$ cat src/rtl/traffic_phase_ctrl_pkg.sv
// Shared definitions for the traffic phase controller: phase codes, lamp
// encodings, display width, and helpers for phase duration and lamp decode.
package traffic_phase_ctrl_pkg;

  localparam int unsigned REMAIN_W   = 7;
  localparam int unsigned SEC_PERIOD = 100;

  typedef enum logic [2:0] {
    ST_MAIN_G = 3'd0,
    ST_MAIN_Y = 3'd1,
    ST_RED_A  = 3'd2,
    ST_SIDE_G = 3'd3,
    ST_SIDE_Y = 3'd4,
    ST_RED_B  = 3'd5,
    ST_FLASH  = 3'd6
  } phase_e;

  // Lamp encoding is one-hot {red, yellow, green}.
  localparam logic [2:0] LIGHT_RED = 3'b100;
  localparam logic [2:0] LIGHT_YEL = 3'b010;
  localparam logic [2:0] LIGHT_GRN = 3'b001;
  localparam logic [2:0] LIGHT_OFF = 3'b000;

  // A zero duration would stall the down-counter at its terminal count, so it
  // is lifted to 1; anything beyond the two-digit display is capped at 99.
  function automatic logic [REMAIN_W-1:0] phase_dur(input int unsigned secs);
    if (secs == 0) begin
      return REMAIN_W'(1);
    end else if (secs > 99) begin
      return REMAIN_W'(99);
    end else begin
      return secs[REMAIN_W-1:0];
    end
  endfunction

  // Returns {main, side}. Only MAIN_G and SIDE_G carry a green, each paired
  // with red on the other road, so a green/green conflict has no encoding.
  function automatic logic [5:0] lights_of(input phase_e st, input logic blink);
    case (st)
      ST_MAIN_G: return {LIGHT_GRN, LIGHT_RED};
      ST_MAIN_Y: return {LIGHT_YEL, LIGHT_RED};
      ST_SIDE_G: return {LIGHT_RED, LIGHT_GRN};
      ST_SIDE_Y: return {LIGHT_RED, LIGHT_YEL};
      ST_FLASH:  return blink ? {LIGHT_YEL, LIGHT_YEL} : {LIGHT_OFF, LIGHT_OFF};
      default:   return {LIGHT_RED, LIGHT_RED};
    endcase
  endfunction

endpackage

$ cat src/rtl/second_counter.sv
// One-second tick generator: a down-counter that reloads at its terminal count.
// Ports:
//   clk, rst_n     - clock, async active-low reset
//   en             - count enable; when low the count holds and no tick is issued
//   second_finish  - one-cycle tick, high while the count is at zero and enabled
//   pre_last       - high one enabled cycle before second_finish
module second_counter #(
  parameter int unsigned PERIOD = 100
) (
  input  logic clk,
  input  logic rst_n,
  input  logic en,
  output logic second_finish,
  output logic pre_last
);

  localparam int unsigned CNT_W = (PERIOD > 1) ? $clog2(PERIOD) : 1;
  localparam logic [CNT_W-1:0] CNT_LOAD = CNT_W'(PERIOD - 1);

  logic [CNT_W-1:0] cnt_q, cnt_d;

  always_comb begin
    cnt_d = cnt_q;
    if (en) begin
      cnt_d = (cnt_q == '0) ? CNT_LOAD : cnt_q - 1'b1;
    end
  end

  always_ff @(posedge clk or negedge rst_n) begin
    if (!rst_n) begin
      cnt_q <= CNT_LOAD;
    end else begin
      cnt_q <= cnt_d;
    end
  end

  assign second_finish = en && (cnt_q == '0);
  assign pre_last      = en && (cnt_q == CNT_W'(1));

endmodule

$ cat src/rtl/traffic_phase_ctrl.sv
// Two-road intersection phase sequencer driven by a one-second tick.
// Ports:
//   clk, rst_n    - clock, async active-low reset
//   run           - 1 advances the cycle, 0 freezes tick generator and state
//   side_req      - side-road sensor / pedestrian button (level or pulse)
//   flash         - forces flashing-yellow fallback
//   main_light    - main road lamps, one-hot {red, yellow, green}
//   side_light    - side road lamps, one-hot {red, yellow, green}
//   remain        - seconds left in the current phase
//   side_pending  - a side request is latched and not yet served
//   phase         - current state code
//
// state  | meaning
// -------+----------------------------------------------------
// MAIN_G | main green; held at remain=1 until a side request
// MAIN_Y | main yellow
// RED_A  | all-red clearance before side green
// SIDE_G | side green; side request latch cleared on entry
// SIDE_Y | side yellow
// RED_B  | all-red clearance before main green; reset state
// FLASH  | both yellow blinking on each tick, remain forced to 0
module traffic_phase_ctrl
  import traffic_phase_ctrl_pkg::*;
#(
  parameter int unsigned T_MAIN_G = 10,
  parameter int unsigned T_MAIN_Y = 3,
  parameter int unsigned T_SIDE_G = 6,
  parameter int unsigned T_SIDE_Y = 3,
  parameter int unsigned T_ALLRED = 1
) (
  input  logic                clk,
  input  logic                rst_n,
  input  logic                run,
  input  logic                side_req,
  input  logic                flash,
  output logic [2:0]          main_light,
  output logic [2:0]          side_light,
  output logic [REMAIN_W-1:0] remain,
  output logic                side_pending,
  output logic [2:0]          phase
);

  localparam logic [REMAIN_W-1:0] DUR_MAIN_G = phase_dur(T_MAIN_G);
  localparam logic [REMAIN_W-1:0] DUR_MAIN_Y = phase_dur(T_MAIN_Y);
  localparam logic [REMAIN_W-1:0] DUR_SIDE_G = phase_dur(T_SIDE_G);
  localparam logic [REMAIN_W-1:0] DUR_SIDE_Y = phase_dur(T_SIDE_Y);
  localparam logic [REMAIN_W-1:0] DUR_ALLRED = phase_dur(T_ALLRED);

  logic tick;
  logic unused_pre_last;

  second_counter #(
    .PERIOD(SEC_PERIOD)
  ) u_sec (
    .clk          (clk),
    .rst_n        (rst_n),
    .en           (run),
    .second_finish(tick),
    .pre_last     (unused_pre_last)
  );

  phase_e              state_q, state_d;
  logic [REMAIN_W-1:0] remain_q, remain_d;
  logic                blink_q, blink_d;
  logic                side_pending_q, side_pending_d;
  logic [2:0]          main_light_q, main_light_d;
  logic [2:0]          side_light_q, side_light_d;

  always_comb begin
    state_d        = state_q;
    remain_d       = remain_q;
    blink_d        = blink_q;
    side_pending_d = side_pending_q;

    if (flash) begin
      state_d  = ST_FLASH;
      remain_d = '0;
      // Every FLASH episode starts dark; blink only toggles once inside.
      if (state_q != ST_FLASH) begin
        blink_d = 1'b0;
      end else if (tick) begin
        blink_d = ~blink_q;
      end
    end else if (state_q == ST_FLASH) begin
      // Leaving flash always passes through all-red before main green.
      state_d  = ST_RED_B;
      remain_d = DUR_ALLRED;
      blink_d  = 1'b0;
    end else if (tick) begin
      if (remain_q > REMAIN_W'(1)) begin
        remain_d = remain_q - REMAIN_W'(1);
      end else if ((state_q == ST_MAIN_G) && !side_pending_q) begin
        remain_d = REMAIN_W'(1);
      end else begin
        case (state_q)
          ST_MAIN_G: begin state_d = ST_MAIN_Y; remain_d = DUR_MAIN_Y; end
          ST_MAIN_Y: begin state_d = ST_RED_A;  remain_d = DUR_ALLRED; end
          ST_RED_A:  begin state_d = ST_SIDE_G; remain_d = DUR_SIDE_G; end
          ST_SIDE_G: begin state_d = ST_SIDE_Y; remain_d = DUR_SIDE_Y; end
          ST_SIDE_Y: begin state_d = ST_RED_B;  remain_d = DUR_ALLRED; end
          default:   begin state_d = ST_MAIN_G; remain_d = DUR_MAIN_G; end
        endcase
      end
    end

    if (run) begin
      side_pending_d = side_pending_q | side_req;
    end
    // Entering side green serves the request; this beats a same-cycle request.
    if ((state_d == ST_SIDE_G) && (state_q != ST_SIDE_G)) begin
      side_pending_d = 1'b0;
    end

    {main_light_d, side_light_d} = lights_of(state_d, blink_d);
  end

  always_ff @(posedge clk or negedge rst_n) begin
    if (!rst_n) begin
      state_q        <= ST_RED_B;
      remain_q       <= DUR_ALLRED;
      blink_q        <= 1'b0;
      side_pending_q <= 1'b0;
      main_light_q   <= LIGHT_RED;
      side_light_q   <= LIGHT_RED;
    end else begin
      state_q        <= state_d;
      remain_q       <= remain_d;
      blink_q        <= blink_d;
      side_pending_q <= side_pending_d;
      main_light_q   <= main_light_d;
      side_light_q   <= side_light_d;
    end
  end

  assign main_light   = main_light_q;
  assign side_light   = side_light_q;
  assign remain       = remain_q;
  assign side_pending = side_pending_q;
  assign phase        = state_q;

endmodule
$ cat config.mk
export PLATFORM = asap7
export DESIGN_NAME = traffic_phase_ctrl
export DESIGN_NICKNAME = d
export VERILOG_FILES = /design/src/rtl/traffic_phase_ctrl_pkg.sv /design/src/rtl/second_counter.sv /design/src/rtl/traffic_phase_ctrl.sv
export SDC_FILE = /design/constraint.sdc
export NUM_CORES = 1
export LEC_CHECK = 0
export BUFFER_PORTS_ARGS = -buffer_cell BUFx2_ASAP7_75t_R
export CAP_MARGIN = 25
export CORE_MARGIN = 2.5
export CORE_UTILIZATION = 32
export CORNER = TC
export DETAILED_ROUTE_END_ITERATION = 8
export GPL_ROUTABILITY_DRIVEN = 0
export HOLD_SLACK_MARGIN = 10.0
export SLEW_MARGIN = 15
export SYNTH_ARGS = -nofsm -noshare
export SYNTH_HDL_FRONTEND = slang
export SYNTH_SLANG_ARGS = --single-unit
$ cat constraint.sdc
# times in ps, capacitances in fF
create_clock -name clk -period 616 [get_ports clk]
set_clock_uncertainty 10 [all_clocks]
set_input_delay 123.2 -clock clk [delete_from_list [all_inputs] [get_ports clk]]
set_output_delay 123.2 -clock clk [all_outputs]
set_load 0.5 [all_outputs]
Yosys cells after proc, flatten, opt, wreduce, memory -nomap -nowiden
Cells that the tools add are included.
{ "totals": {"elab_cells": 55, "output_inout_bits": 17, "regBits": 25, "in_bits": 5} }
{ "classes": {"n_bitwise": 2, "magnitude_cmp": 1, "add_sub_neg": 2, "n_eq_ne": 11, "mux": 21, "n_reduce_logical": 11} }
{ "ops": {"columns": ["op", "count"], "rows": [
  ["$mux W7", 5],
  ["$pmux W6 S5", 1],
  ["$mux W3", 5],
  ["$pmux W3 S5", 1],
  ["$sub A7 B1 Y7 const B", 2],
  ["$eq A3 B3 Y1 const B", 4],
  ["$pmux W4 S3", 1],
  ["$eq A3 B2 Y1 const B", 3],
  ["$gt A7 B1 Y1 const B", 1],
  ["$logic_not A7 Y1", 1],
  ["$eq A3 B1 Y1 const B", 2],
  ["$logic_not A3 Y1", 2],
  ["$mux W1", 6],
  ["$mux W5", 1],
  ["$mux W4", 1],
  ["$reduce_or A2 Y1", 2],
  ["$logic_and A1 B1 Y1", 3],
  ["$ne A3 B2 Y1 const B", 1],
  ["$ne A3 B3 Y1 const B", 1],
  ["$reduce_bool A3 Y1", 1],
  ["$reduce_bool A2 Y1", 1],
  ["$logic_not A1 Y1", 1],
  ["$not A1 Y1", 1],
  ["$or A1 B1 Y1", 1]
]} }

Longest topological paths before layout
Gate-level depths: netlist (run 1).
{ "logic_depth": {"word_depth": 10, "depth_mapped": 8, "mapped_depth_nobuf": 6} }

Cells and area by module
A second synthesis (run 1) with hierarchy kept.
{ "unflattened": {"hier_cells": 147, "hier_area_um2": 21.812} }
{ "modules_own_cells": {"columns": ["mod", "area_each_um2", "instances", "seq_area_each_um2", "cells_per_inst"], "rows": [
  ["traffic_phase_ctrl", 16.446, 1, 6.823, 116],
  ["second_counter", 5.365, 1, 2.654, 31]
]} }

Worst setup path after synthesis (run 1)
Ideal clock, no wire load.
{ "synth_path": {"kind": "input-to-reg", "start": "input run", "end": "register side_pending_q (netlist: side_pending)", "setup_time_ps": 8.4, "n_path_buf": 2, "cell_stages": 8, "path_slack_ps": 253.0, "required_ps": 597.6, "arrival_time_ps": 344.7, "cell_sequence": "AND4x1 > BUFx3 > AND5x2 > NAND2x1 > OA21x2 > BUFx6f > OR4x1 > OA21x2"} }
{ "synth_via": {"elab_chain_len": 7, "word_cells_on_any_way": 8, "classes_between": "1 x eq/ne; 4 x mux; 3 x reduce/logical"} }
{ "synth_lines": {"columns": ["element", "line_no", "rtl"], "rows": [
  ["from (decl)", "traffic_phase_ctrl.sv:33", "input logic run,"],
  ["$logic_and A1 B1 Y1 *", "second_counter.sv:37", "assign second_finish = en && (cnt_q == '0);"],
  ["$mux W3 *", "traffic_phase_ctrl.sv:89", "end else if (tick) begin"],
  ["$mux W3 *", "traffic_phase_ctrl.sv:84", "end else if (state_q == ST_FLASH) begin"],
  ["$mux W3 *", "traffic_phase_ctrl.sv:75", "if (flash) begin"],
  ["named net state_d[2]", "traffic_phase_ctrl.sv:62", "phase_e state_q, state_d;"],
  ["$eq A3 B2 Y1 *", "traffic_phase_ctrl.sv:110", "if ((state_d == ST_SIDE_G) && (state_q != ST_SIDE_G)) begin"],
  ["$logic_and A1 B1 Y1 *", "traffic_phase_ctrl.sv:110", null],
  ["$mux W1 / $reduce_bool A2 Y1 (equally long branches)", null, null],
  ["to (signal assigned)", "traffic_phase_ctrl.sv:129", "side_pending_q <= side_pending_d;"],
  ["to (decl)", "traffic_phase_ctrl.sv:65", "logic side_pending_q, side_pending_d;"]
]} }
The timed path passes the listed nets; every way through them passes the cells marked *.
A chain may end at the register's enable or synchronous reset.

Worst setup path in the final report (run 1)
{ "layout_path": {"start": "input run", "end": "register side_pending_q (netlist: side_pending)"} }
{ "layout_via": {"elab_chain_len": 7, "word_cells_on_any_way": 8, "classes_between": "1 x eq/ne; 4 x mux; 3 x reduce/logical"} }
{ "layout_lines": {"columns": ["element", "line_no"], "rows": [
  ["$logic_and A1 B1 Y1", "second_counter.sv:37"],
  ["$mux W3", "traffic_phase_ctrl.sv:89"],
  ["$mux W3", "traffic_phase_ctrl.sv:84"],
  ["$mux W3", "traffic_phase_ctrl.sv:75"],
  ["$eq A3 B2 Y1", "traffic_phase_ctrl.sv:110"],
  ["$logic_and A1 B1 Y1", "traffic_phase_ctrl.sv:110"],
  ["$mux W1 / $reduce_bool A2 Y1 (equally long branches)", null]
]} }
Parallel ways exist; a longest one is shown, timed or not.

==> flow_summary.json, run 1 <==
{
  "yosysSeqAreaShare_pct": 45.55,
  "crit_type": "in -> reg",
  "yosys.cell_types.count": 24,
  "timing.final.max_slew_violations": 0,
  "m4_length_um": 41,
  "synthDominantCellAreaShare_pct": 45.55,
  "area_delta_synth_final_pct": 18.99,
  "pin_count": 22,
  "total_wirelength_of_the_detailed_routed_design_um": 390,
  "hold_path_class": "reg -> reg",
  "dieArea_um2": 170.6,
  "grt_util_all_layers_pct": 2.969,
  "r2r.worst_path.cells": 6,
  "dp_hpwl_um": 311.1,
  "result_of_the_run": "finished clean",
  "worst_setup_path_end_kind": "flop",
  "iteration_0_drc_count_of_the_detailed_router": 41,
  "asyncSetResetFlopFracSynth_pct": 100.0,
  "cts.root.buffer_cell": "BUFx2_ASAP7_75t_R",
  "fin_crit_sh_pct": 61.57,
  "unrepaired_setup_endpoints_after_global_routing": "false",
  "cts_inserted_buffers": 3,
  "synth_area_leaders": "DFFASRHQNx1_ASAP7_75t_R 46%, AND3x1_ASAP7_75t_R 5.5%, AO21x1_ASAP7_75t_R 5.5%, OA21x2_ASAP7_75t_R 5.4%, INVx1_ASAP7_75t_R 5.3%",
  "setup_viol": 0,
  "highest_clock_rate_mhz": 2636,
  "critical_path.max_stage_delay_ps": 71,
  "power.leakage_nw": 17.52,
  "cp_data_arrival_time_ps": 404,
  "worst_slew_pin_slew_ps": 122.0,
  "grt_remaining_overflow": 0,
  "floorplan.initialDensity_pct": 33.25,
  "synth.largest_area_cell": "DFFASRHQNx1_ASAP7_75t_R",
  "cts-hold-fix-buffers": 0,
  "finish.net_count": 197,
  "final-hold-violation-count": 0,
  "holdWs_ps": 64.47,
  "post_cts.repair.setup_buffers": 0,
  "grt_pass1_vias": 1324,
  "chipHeight_um": 13.06,
  "synth_top_flop_cell": "DFFASRHQNx1_ASAP7_75t_R",
  "critical_path_cell_by_cell": "BUFx2 > AND4x1 > AND3x1 > AOI221x1 > AOI21x1 > OR4x1 > OA21x2",
  "detail_route.first_pass.iterations": 3,
  "core_area_um2": 62.58,
  "critPathMaxFanout": 12,
  "route.layer.m2.wl_um": 163,
  "number_of_warnings_printed_during_yosys_synthesis": 1,
  "synthesis.instances": 149,
  "timing.critical_path.buf_inv": 1,
  "clk_pin_slew_worst_paths_ps": 41,
  "power.ir.vdd_worst_v": 0.0008435,
  "max_cap_violations": 0,
  "slew_headroom_pct": 61.88,
  "critical-path-top-delay-family": "simple AND/OR/NAND/NOR gates",
  "dpl_cell_area_um2": 24.47,
  "wl_m3_um": 175,
  "final.setup.tns_ps": 0,
  "critical-path-slowest-cell": "AND3x1_ASAP7_75t_R",
  "routed-via-count": 1391,
  "setup.worst_path.start_class": "primary input",
  "antennaDiodeCount": 0,
  "cts-resized-gates": 0,
  "clock_tree_from_tritoncts": "done",
  "io_buffers": 21,
  "total_stage_count_of_the_critical_path": 7,
  "syn_avg_cell_area_um2": 0.1396,
  "minimum_clock_period_ps": 379.3,
  "core.rowCount": 29,
  "grt_pass1_wl_um": 660,
  "timing.critical_path.required_ps": 641,
  "power_per_cell_area_mw_per_mm2": 4232,
  "htree_num_levels": 1,
  "final_design_area_no_fill_um2": 24.76,
  "ys_ff_latch": 25,
  "clock_tree.buffer_depth": 2,
  "post_drt_wl_per_cell_um": 1.566,
  "detail-route-antenna-nets": 0,
  "insertion_delay_ps": 50,
  "post_synth_instance_area_um2": 20.81,
  "drive_gt1_share_pct": 30.89,
  "route.detailed.drc": 0,
  "fp.dieW_um": 13.06,
  "vias_per_cell": 5.586,
  "pin_count_of_the_biggest_net_entering_global_routing": 26,
  "min_path_cells": 2,
  "numClockSinks": 25
}
==> cells in the mapped netlist, drive strengths merged (2+ instances only) <==
master	count
OR3	2
DFFASRHQN	25
AOI21	6
AND3	13
OA211	5
NOR2	9
BUF	7
XNOR2	5
INV	25
NAND2	5
OA21	11
AND4	4
AND2	9
AND5	2
OR2	2
AO21	13
==> stage by stage <==
| step | std cells | total power [W] | utilization, % | setup WS [ps] |
|---|---|---|---|---|
| after floorplan | 173 | 0.00008098 | - | 253.0 |
| after global placement | 245 | 0.00008532 | 39.10 | 182.7 |
| after detailed placement | 245 | 0.00008574 | 39.10 | 179.9 |
| after CTS | 249 | 0.0001058 | 39.56 | 235.1 |
| after global routing | 249 | 0.0001092 | 39.56 | 222.0 |
| final | 249 | 0.0001048 | 39.56 | 236.7 |
==> cells in the final DEF, fill, tap and decap left out, drive strengths merged <==
cell and count:
INV 25, DFFASRHQN 25, NOR2 9, AOI221 1, TIEHI 25, OR4 1, BUF 25, AOI21 6
OA211 5, AND2 9, AOI211 1, AND4 4, AND5 2, OR3 2, XNOR2 5, AND3 13
AO221 1, OR2 2, NAND2 5, OA21 11, AO32 1, AO21 13
==> cell families (layout without fill, tap and decap cells) <==
family / count (synthesis) / in the layout / share of synthesized area [%]
flip-flops: 25 / 25 / 45.55
XOR/XNOR: 5 / 5 / 3.854
AO/OA/AOI/OAI: 39 / 39 / 20.11
AND/OR/NAND/NOR: 47 / 47 / 22.07
other: 1 / 25 / 0.2102
buffers and inverters: 32 / 50 / 8.199
==> where the power goes <==
part	total, W	switching, W	leakage [nW]	internal [W]
Combinational	0.0000273	0.0000123	13.1	0.0000150
Sequential	0.0000569	0.0000101	4.10	0.0000468
Clock	0.0000206	0.0000139	0.273	0.00000666
Total	0.000105	0.0000363	17.5	0.0000685
==> worst reg2reg max path, stage by stage (launching register included) <==
cell                     delay [ps]
DFFASRHQNx1_ASAP7_75t_R          76
AND4x1_ASAP7_75t_R               60
AND3x1_ASAP7_75t_R               72
AOI221x1_ASAP7_75t_R             48
AOI21x1_ASAP7_75t_R              31
OR4x1_ASAP7_75t_R                30
OA21x2_ASAP7_75t_R               25
==> worst paths after layout <==
kind	startpoint	to	slack, ps
max in group asynchronous	rst_n	main_light[2]$_DFF_PN1_	458
max	run	side_pending$_DFFE_PN0P_	237
max reg2reg	u_sec.cnt_q[1]$_DFFE_PN1P_	side_pending$_DFFE_PN0P_	253
min reg2reg	blink_q$_DFF_PN0_	blink_q$_DFF_PN0_	64
min	blink_q$_DFF_PN0_	blink_q$_DFF_PN0_	64
min in group asynchronous	rst_n	u_sec.cnt_q[4]$_DFFE_PN0P_	73
==> state kept, by name, indices dropped and copies added (netlist names) <==
signal and count:
side_light 3, phase 3, side_pending 1, remain 7
u_sec.cnt_q 7, blink_q 1, main_light 3
==> cell type report <==
type	instances	area (um2)
clock buffer	4	0.2916
fill	322	37.82
inverter	25	1.094
multi-input combinational	91	9.579
sequential	25	9.477
tap	58	1.691
tie	25	1.094
timing repair buffer	21	1.531
==> layer usage <==
layer	vias to the layer above	share of wire [%]	GRT usage (%)
M1	554	-	-
M2	763	42	6.843
M3	63	45	5.430
M4	11	11	1.471
M5	0	2.6	0.7255
M6	0	0	0
M7	-	0	0
No activity file was read; power rests on OpenSTA's default activity.
==> inputs of run 2 (changes only) <==
clock period = 380 ps   (was 616 ps; I/O delays follow)
==> flow_summary.json, run 2 (same netlist as run 1, synthesis figures left out) <==
{
  "result_of_the_run": "finished clean",
  "r2r.worst_path.cells": 6,
  "slew_headroom_pct": 61.63,
  "layout.filler_cells": 342,
  "post_drt_wl_per_cell_um": 1.545,
  "final.setup.tns_ps": 0,
  "floorplan.initialDensity_pct": 33.25,
  "vias_per_cell": 5.581,
  "holdWs_ps": 25.99,
  "max_cap_violations": 0,
  "dp_slack_ps": 47.76,
  "dpl_cell_area_um2": 24.82,
  "grt_util_m4_pct": 1.399,
  "setup.worst_path.start_class": "flop",
  "timing.final.max_slew_violations": 0,
  "grt_pass1_wl_um": 640,
  "power_dissipated_by_switching_net_loads_w": 0.00005978,
  "setup_viol": 0,
  "antennaDiodeCount": 0,
  "p_int_w": 0.0001118,
  "core.rowCount": 29,
  "worst_slew_pin_slew_ps": 122.8,
  "cts-hold-fix-buffers": 0,
  "numClockSinks": 25,
  "power_switching_share_pct": 34.83,
  "cts_inserted_buffers": 3,
  "busiest_layer_in_global_routing": "M2",
  "minimum_clock_period_ps": 333.5,
  "crit_type": "reg -> reg",
  "hold_path_class": "in -> async",
  "r2r_setup_slack_ps": 47,
  "htree_num_levels": 1,
  "grt_util_all_layers_pct": 2.854,
  "critPathMaxFanout": 11,
  "detail_route.first_pass.iterations": 3,
  "insertion_delay_ps": 50,
  "iteration_0_drc_count_of_the_detailed_router": 21,
  "drive_gt1_share_pct": 32.31,
  "finish.net_count": 201,
  "io_buffers": 21,
  "grt_remaining_overflow": 0,
  "timing.critical_path.buf_inv": 1,
  "crit-reg2reg-capture": "side_light[0]$_DFF_PN0_",
  "final-hold-violation-count": 0,
  "post-route-worst-setup-slack_ps": 46.52,
  "power.share.sequential_pct": 53.9,
  "unrepaired_setup_endpoints_after_global_routing": "false",
  "final_cells": 253,
  "power.ir.vdd_worst_v": 0.001297,
  "total_wirelength_of_the_detailed_routed_design_um": 391,
  "pin_count": 22,
  "critical_path_cell_by_cell": "AND5x2 > AND2x2 > OA211x2 > AO21x1 > OR4x1 > INVx1",
  "clock_tree.buffer_depth": 2,
  "layout.cells.most_common_list": "25 x INVx1_ASAP7_75t_R, 25 x DFFASRHQNx1_ASAP7_75t_R, 25 x TIEHIx1_ASAP7_75t_R, 25 x BUFx2_ASAP7_75t_R",
  "worst_setup_path_end_kind": "flop",
  "final_design_area_no_fill_um2": 25.11,
  "power.leakage_nw": 18.31,
  "critical_path.max_stage_delay_ps": 83,
  "cts.root.buffer_cell": "BUFx2_ASAP7_75t_R",
  "critical-path-slowest-cell": "DFFASRHQNx1_ASAP7_75t_R",
  "grt_pass1_vias": 1325,
  "route.detailed.drc": 0,
  "clock_tree_from_tritoncts": "done",
  "critical-path-top-delay-family": "simple AND/OR/NAND/NOR gates",
  "routed-via-count": 1412,
  "fp.dieW_um": 13.06,
  "cts-resized-gates": 0,
  "power.share.clock_pct": 20.1,
  "area_delta_synth_final_pct": 20.67,
  "detail-route-antenna-nets": 0,
  "dieArea_um2": 170.6,
  "global_route.usage.m3_pct": 5.052,
  "clk_pin_slew_worst_paths_ps": 44,
  "timing.critical_path.required_ps": 405,
  "power_per_cell_area_mw_per_mm2": 6836,
  "combinational_share_of_power_pct": 26.1,
  "numPlacedInstances": 249,
  "cp_data_arrival_time_ps": 358,
  "core_area_um2": 62.58,
  "dp_hpwl_um": 308.6,
  "post_cts.repair.setup_buffers": 0,
  "chipHeight_um": 13.06,
  "r2r-start": "remain[4]$_DFFE_PN0P_",
  "highest_clock_rate_mhz": 2999,
  "fin_crit_sh_pct": 87.76,
  "globalRoutem2Util_pct": 6.694,
  "pin_count_of_the_biggest_net_entering_global_routing": 26
}
-- run 2: changes by cell type in the layout (fill, tap and decap cells not counted), sizes merged --
cell | previous run | this run
BUF | 25 | 29
-- run 2: cell type report --
type                    instances  area [um2]  area share (%)
flip-flops and latches         25       9.477           37.75
multi-input cells              91       9.579           38.15
tie cells                      25       1.094           4.355
repair buffers                 25       1.881           7.491
clock buffers                   4      0.2916           1.161
well taps                      58       1.691           6.736
inverters                      25       1.094           4.355
-- run 2: metal layers --
metal	share of wire (%)	wire length, um
M7	0	0
M2	42	165
M5	2.6	10
M4	11	42
M6	0	0
M3	44	172
-- run 2: power by group through the flow --
| stage | sequential (W) | combinational, W | clock, W |
|---|---|---|---|
| after floorplan | 0.0000922 | 0.0000391 | 0 |
| after global placement | 0.0000947 | 0.0000451 | 0 |
| after detailed placement | 0.0000948 | 0.0000448 | 0 |
| after CTS | 0.0000926 | 0.0000450 | 0.0000350 |
| after global routing | 0.0000938 | 0.0000474 | 0.0000370 |
| final | 0.0000924 | 0.0000447 | 0.0000345 |
-- run 2: how the worst max path moves through the flow --
| stage | end | depth (start not counted) | start |
|---|---|---|---|
| CTS | side_light[0]$_DFF_PN0_ | 6 | remain[4]$_DFFE_PN0P_ |
| finish | side_light[0]$_DFF_PN0_ | 6 | remain[4]$_DFFE_PN0P_ |
| detailed placement | side_pending$_DFFE_PN0P_ | 7 | run |
| global route | side_light[0]$_DFF_PN0_ | 6 | remain[4]$_DFFE_PN0P_ |
| global placement | side_pending$_DFFE_PN0P_ | 7 | run |
| floorplan | side_pending$_DFFE_PN0P_ | 7 | remain[5]$_DFFE_PN0P_ |
-- run 2: metrics by stage --
step	total power (W)	utilization (%)
global placement	0.0001397	39.66
global route	0.0001781	40.12
finish	0.0001716	40.12
floorplan	0.0001313	-
CTS	0.0001726	40.12
detailed placement	0.0001397	39.66
==> inputs of run 3 (changes only) <==
ABC_AREA = 1   (was default)
==> flow_summary.json, run 3 <==
{
  "setup.worst_path.start_class": "flop",
  "hold_path_class": "in -> async",
  "htree_num_levels": 1,
  "synthDominantCellAreaShare_pct": 40.85,
  "area_delta_synth_final_pct": 18.67,
  "timing.critical_path.required_ps": 407,
  "number_of_warnings_printed_during_yosys_synthesis": 1,
  "grt_util_all_layers_pct": 2.884,
  "final.setup.tns_ps": 0,
  "yosysSeqAreaShare_pct": 40.85,
  "cts.root.buffer_cell": "BUFx2_ASAP7_75t_R",
  "result_of_the_run": "finished clean",
  "fp.dieW_um": 13.51,
  "utilization_pct": 40.34,
  "critical_path.max_stage_delay_ps": 104,
  "post_synth_instance_area_um2": 23.20,
  "timing.final.max_slew_violations": 0,
  "core.rowCount": 30,
  "drive_gt1_share_pct": 28.51,
  "slew_headroom_pct": 61.87,
  "routed-via-count": 1506,
  "power_per_cell_area_mw_per_mm2": 8449,
  "critical-path-slowest-cell": "DFFASRHQNx1_ASAP7_75t_R",
  "finish.net_count": 227,
  "globalRoutem2Util_pct": 6.533,
  "critical_path_cell_by_cell": "INVx4 > NOR2x1 > OAI21x1 > NOR2x1 > OAI21x1 > AOI21x1 > NAND2x1 > NOR2x2 > AOI21x1",
  "detail-route-antenna-nets": 0,
  "busiest_layer_in_global_routing": "M2",
  "pin_count_of_the_biggest_net_entering_global_routing": 26,
  "iteration_0_drc_count_of_the_detailed_router": 28,
  "yosys.cell_count.top_type": "INVx1_ASAP7_75t_R",
  "unrepaired_setup_endpoints_after_global_routing": "false",
  "cts-hold-fix-buffers": 0,
  "p_int_w": 0.0001353,
  "fin_crit_sh_pct": 80.90,
  "critPathMaxFanout": 8,
  "power.share.clock_pct": 14.6,
  "clk_pin_slew_worst_paths_ps": 41,
  "setup_viol": 0,
  "chipHeight_um": 13.51,
  "grt_remaining_overflow": 0,
  "combinational_share_of_power_pct": 43.8,
  "synthesis.instances": 174,
  "syn_avg_cell_area_um2": 0.1333,
  "dieArea_um2": 182.6,
  "power_switching_share_pct": 41.81,
  "final-hold-violation-count": 0,
  "post-route-worst-setup-slack_ps": 72.59,
  "synth_area_leaders": "DFFASRHQNx1_ASAP7_75t_R 41%, NOR2x1_ASAP7_75t_R 7.9%, NAND2x1_ASAP7_75t_R 6.0%, INVx1_ASAP7_75t_R 5.1%, AOI21x1_ASAP7_75t_R 5.0%",
  "worst_slew_pin_slew_ps": 122.0,
  "synth_commonest_cells": "27 x INVx1_ASAP7_75t_R, 25 x DFFASRHQNx1_ASAP7_75t_R, 21 x NOR2x1_ASAP7_75t_R",
  "clock_tree_from_tritoncts": "done",
  "highest_clock_rate_mhz": 3253,
  "grt_pass1_wl_um": 677,
  "post_cts.repair.setup_buffers": 0,
  "crit_type": "reg -> reg",
  "dp_slack_ps": 68.21,
  "cts_inserted_buffers": 3,
  "antennaDiodeCount": 0,
  "synth.largest_area_cell": "DFFASRHQNx1_ASAP7_75t_R",
  "yosys.cell_types.count": 29,
  "insertion_delay_ps": 50,
  "floorplan.initialDensity_pct": 34.00,
  "ys_ff_latch": 25,
  "io_buffers": 21,
  "route.detailed.drc": 0,
  "worst_setup_path_end_kind": "flop",
  "layout_commonest_cell": "INVx1_ASAP7_75t_R",
  "post_drt_wl_per_cell_um": 1.473,
  "power.share.sequential_pct": 41.7,
  "vias_per_cell": 5.359,
  "global_route.usage.m3_pct": 5.591,
  "core_area_um2": 68.23,
  "max_cap_violations": 0,
  "minimum_clock_period_ps": 307.4,
  "detail_route.first_pass.iterations": 3,
  "pin_count": 22,
  "synth_top_flop_cell": "DFFASRHQNx1_ASAP7_75t_R",
  "clock_tree.buffer_depth": 2,
  "layout.cells.most_common_list": "27 x INVx1_ASAP7_75t_R, 25 x DFFASRHQNx1_ASAP7_75t_R, 25 x TIEHIx1_ASAP7_75t_R, 25 x BUFx2_ASAP7_75t_R, 21 x NOR2x1_ASAP7_75t_R",
  "total_wirelength_of_the_detailed_routed_design_um": 414,
  "power_dissipated_by_switching_net_loads_w": 0.00009724,
  "numClockSinks": 25,
  "power.leakage_nw": 18.28,
  "cp_data_arrival_time_ps": 335,
  "dp_hpwl_um": 341.7,
  "power.ir.vdd_worst_v": 0.001665,
  "asyncSetResetFlopFracSynth_pct": 100.0,
  "cts-resized-gates": 0,
  "grt_pass1_vias": 1399,
  "grt_util_m4_pct": 0.8968
}
## run 3: power by group through the flow
| stage | Clock (W) | Combinational, W | Sequential, W |
|---|---|---|---|
| final | 0.0000339 | 0.000102 | 0.0000969 |
| after global routing | 0.0000373 | 0.000108 | 0.0000983 |
| after CTS | 0.0000353 | 0.000103 | 0.0000971 |
| after detailed placement | 0 | 0.000102 | 0.0000994 |
| after global placement | 0 | 0.000102 | 0.0000993 |
| after floorplan | 0 | 0.0000922 | 0.0000959 |
## run 3: path summary, 6_finish.rpt
check	from	endpoint	slack (ps)	cells past startpoint
hold / removal	rst_n	phase[1]$_DFF_PN0_	27	1
max in group asynchronous	rst_n	u_sec.cnt_q[6]$_DFFE_PN1P_	270	1
min in group clk	side_req	side_pending$_DFFE_PN0P_	30	3
setup reg to reg	phase[0]$_DFF_PN1_	side_pending$_DFFE_PN0P_	73	9
setup / recovery	phase[0]$_DFF_PN1_	side_pending$_DFFE_PN0P_	73	9
hold reg to reg	remain[0]$_DFFE_PN1P_	remain[0]$_DFFE_PN1P_	60	1
## run 3: area by class of cell
class / instances / area [um2]
clock buffer: 4 / 0.2916
fill: 372 / 40.71
inverter: 34 / 1.662
multi-input combinational: 111 / 11.63
sequential: 25 / 9.477
tap: 60 / 1.750
tie: 25 / 1.094
timing repair buffer: 22 / 1.618
## run 3: through the flow
stage / power [W] / hold slack (ps) / std cells / cell area, um2
floorplan: 0.0001881 / 39.33 / 198 / 24.25
global placement: 0.0002017 / 61.90 / 277 / 27.24
detailed placement: 0.0002018 / 61.92 / 277 / 27.24
CTS: 0.0002351 / 27.68 / 281 / 27.53
global route: 0.0002439 / 25.86 / 281 / 27.53
finish: 0.0002326 / 27.03 / 281 / 27.53
## run 3: layer usage
layer | wire length [um] | up-vias
M1 | - | 611
M2 | 172 | 826
M3 | 200 | 54
M4 | 26 | 15
M5 | 15 | 0
M6 | 0 | 0
M7 | 0 | -
## run 3: logic make-up (layout without fill, tap and decap cells)
kind of cell / Yosys count / after routing / synth area share, %
compound gates: 36 / 36 / 16.84
simple gates: 70 / 70 / 29.86
flops: 25 / 25 / 40.85
xor+xnor: 5 / 5 / 3.457
other cells: 1 / 25 / 0.1886
buf+inv: 37 / 60 / 8.799
## run 3: worst max-delay path: cells and delay by family, from the launching register on
kind,cells,cell delay (ps)
flip-flops,1,104
AND/OR/NAND/NOR,4,84
AO/OA/AOI/OAI,4,68
buffers and inverters,1,26
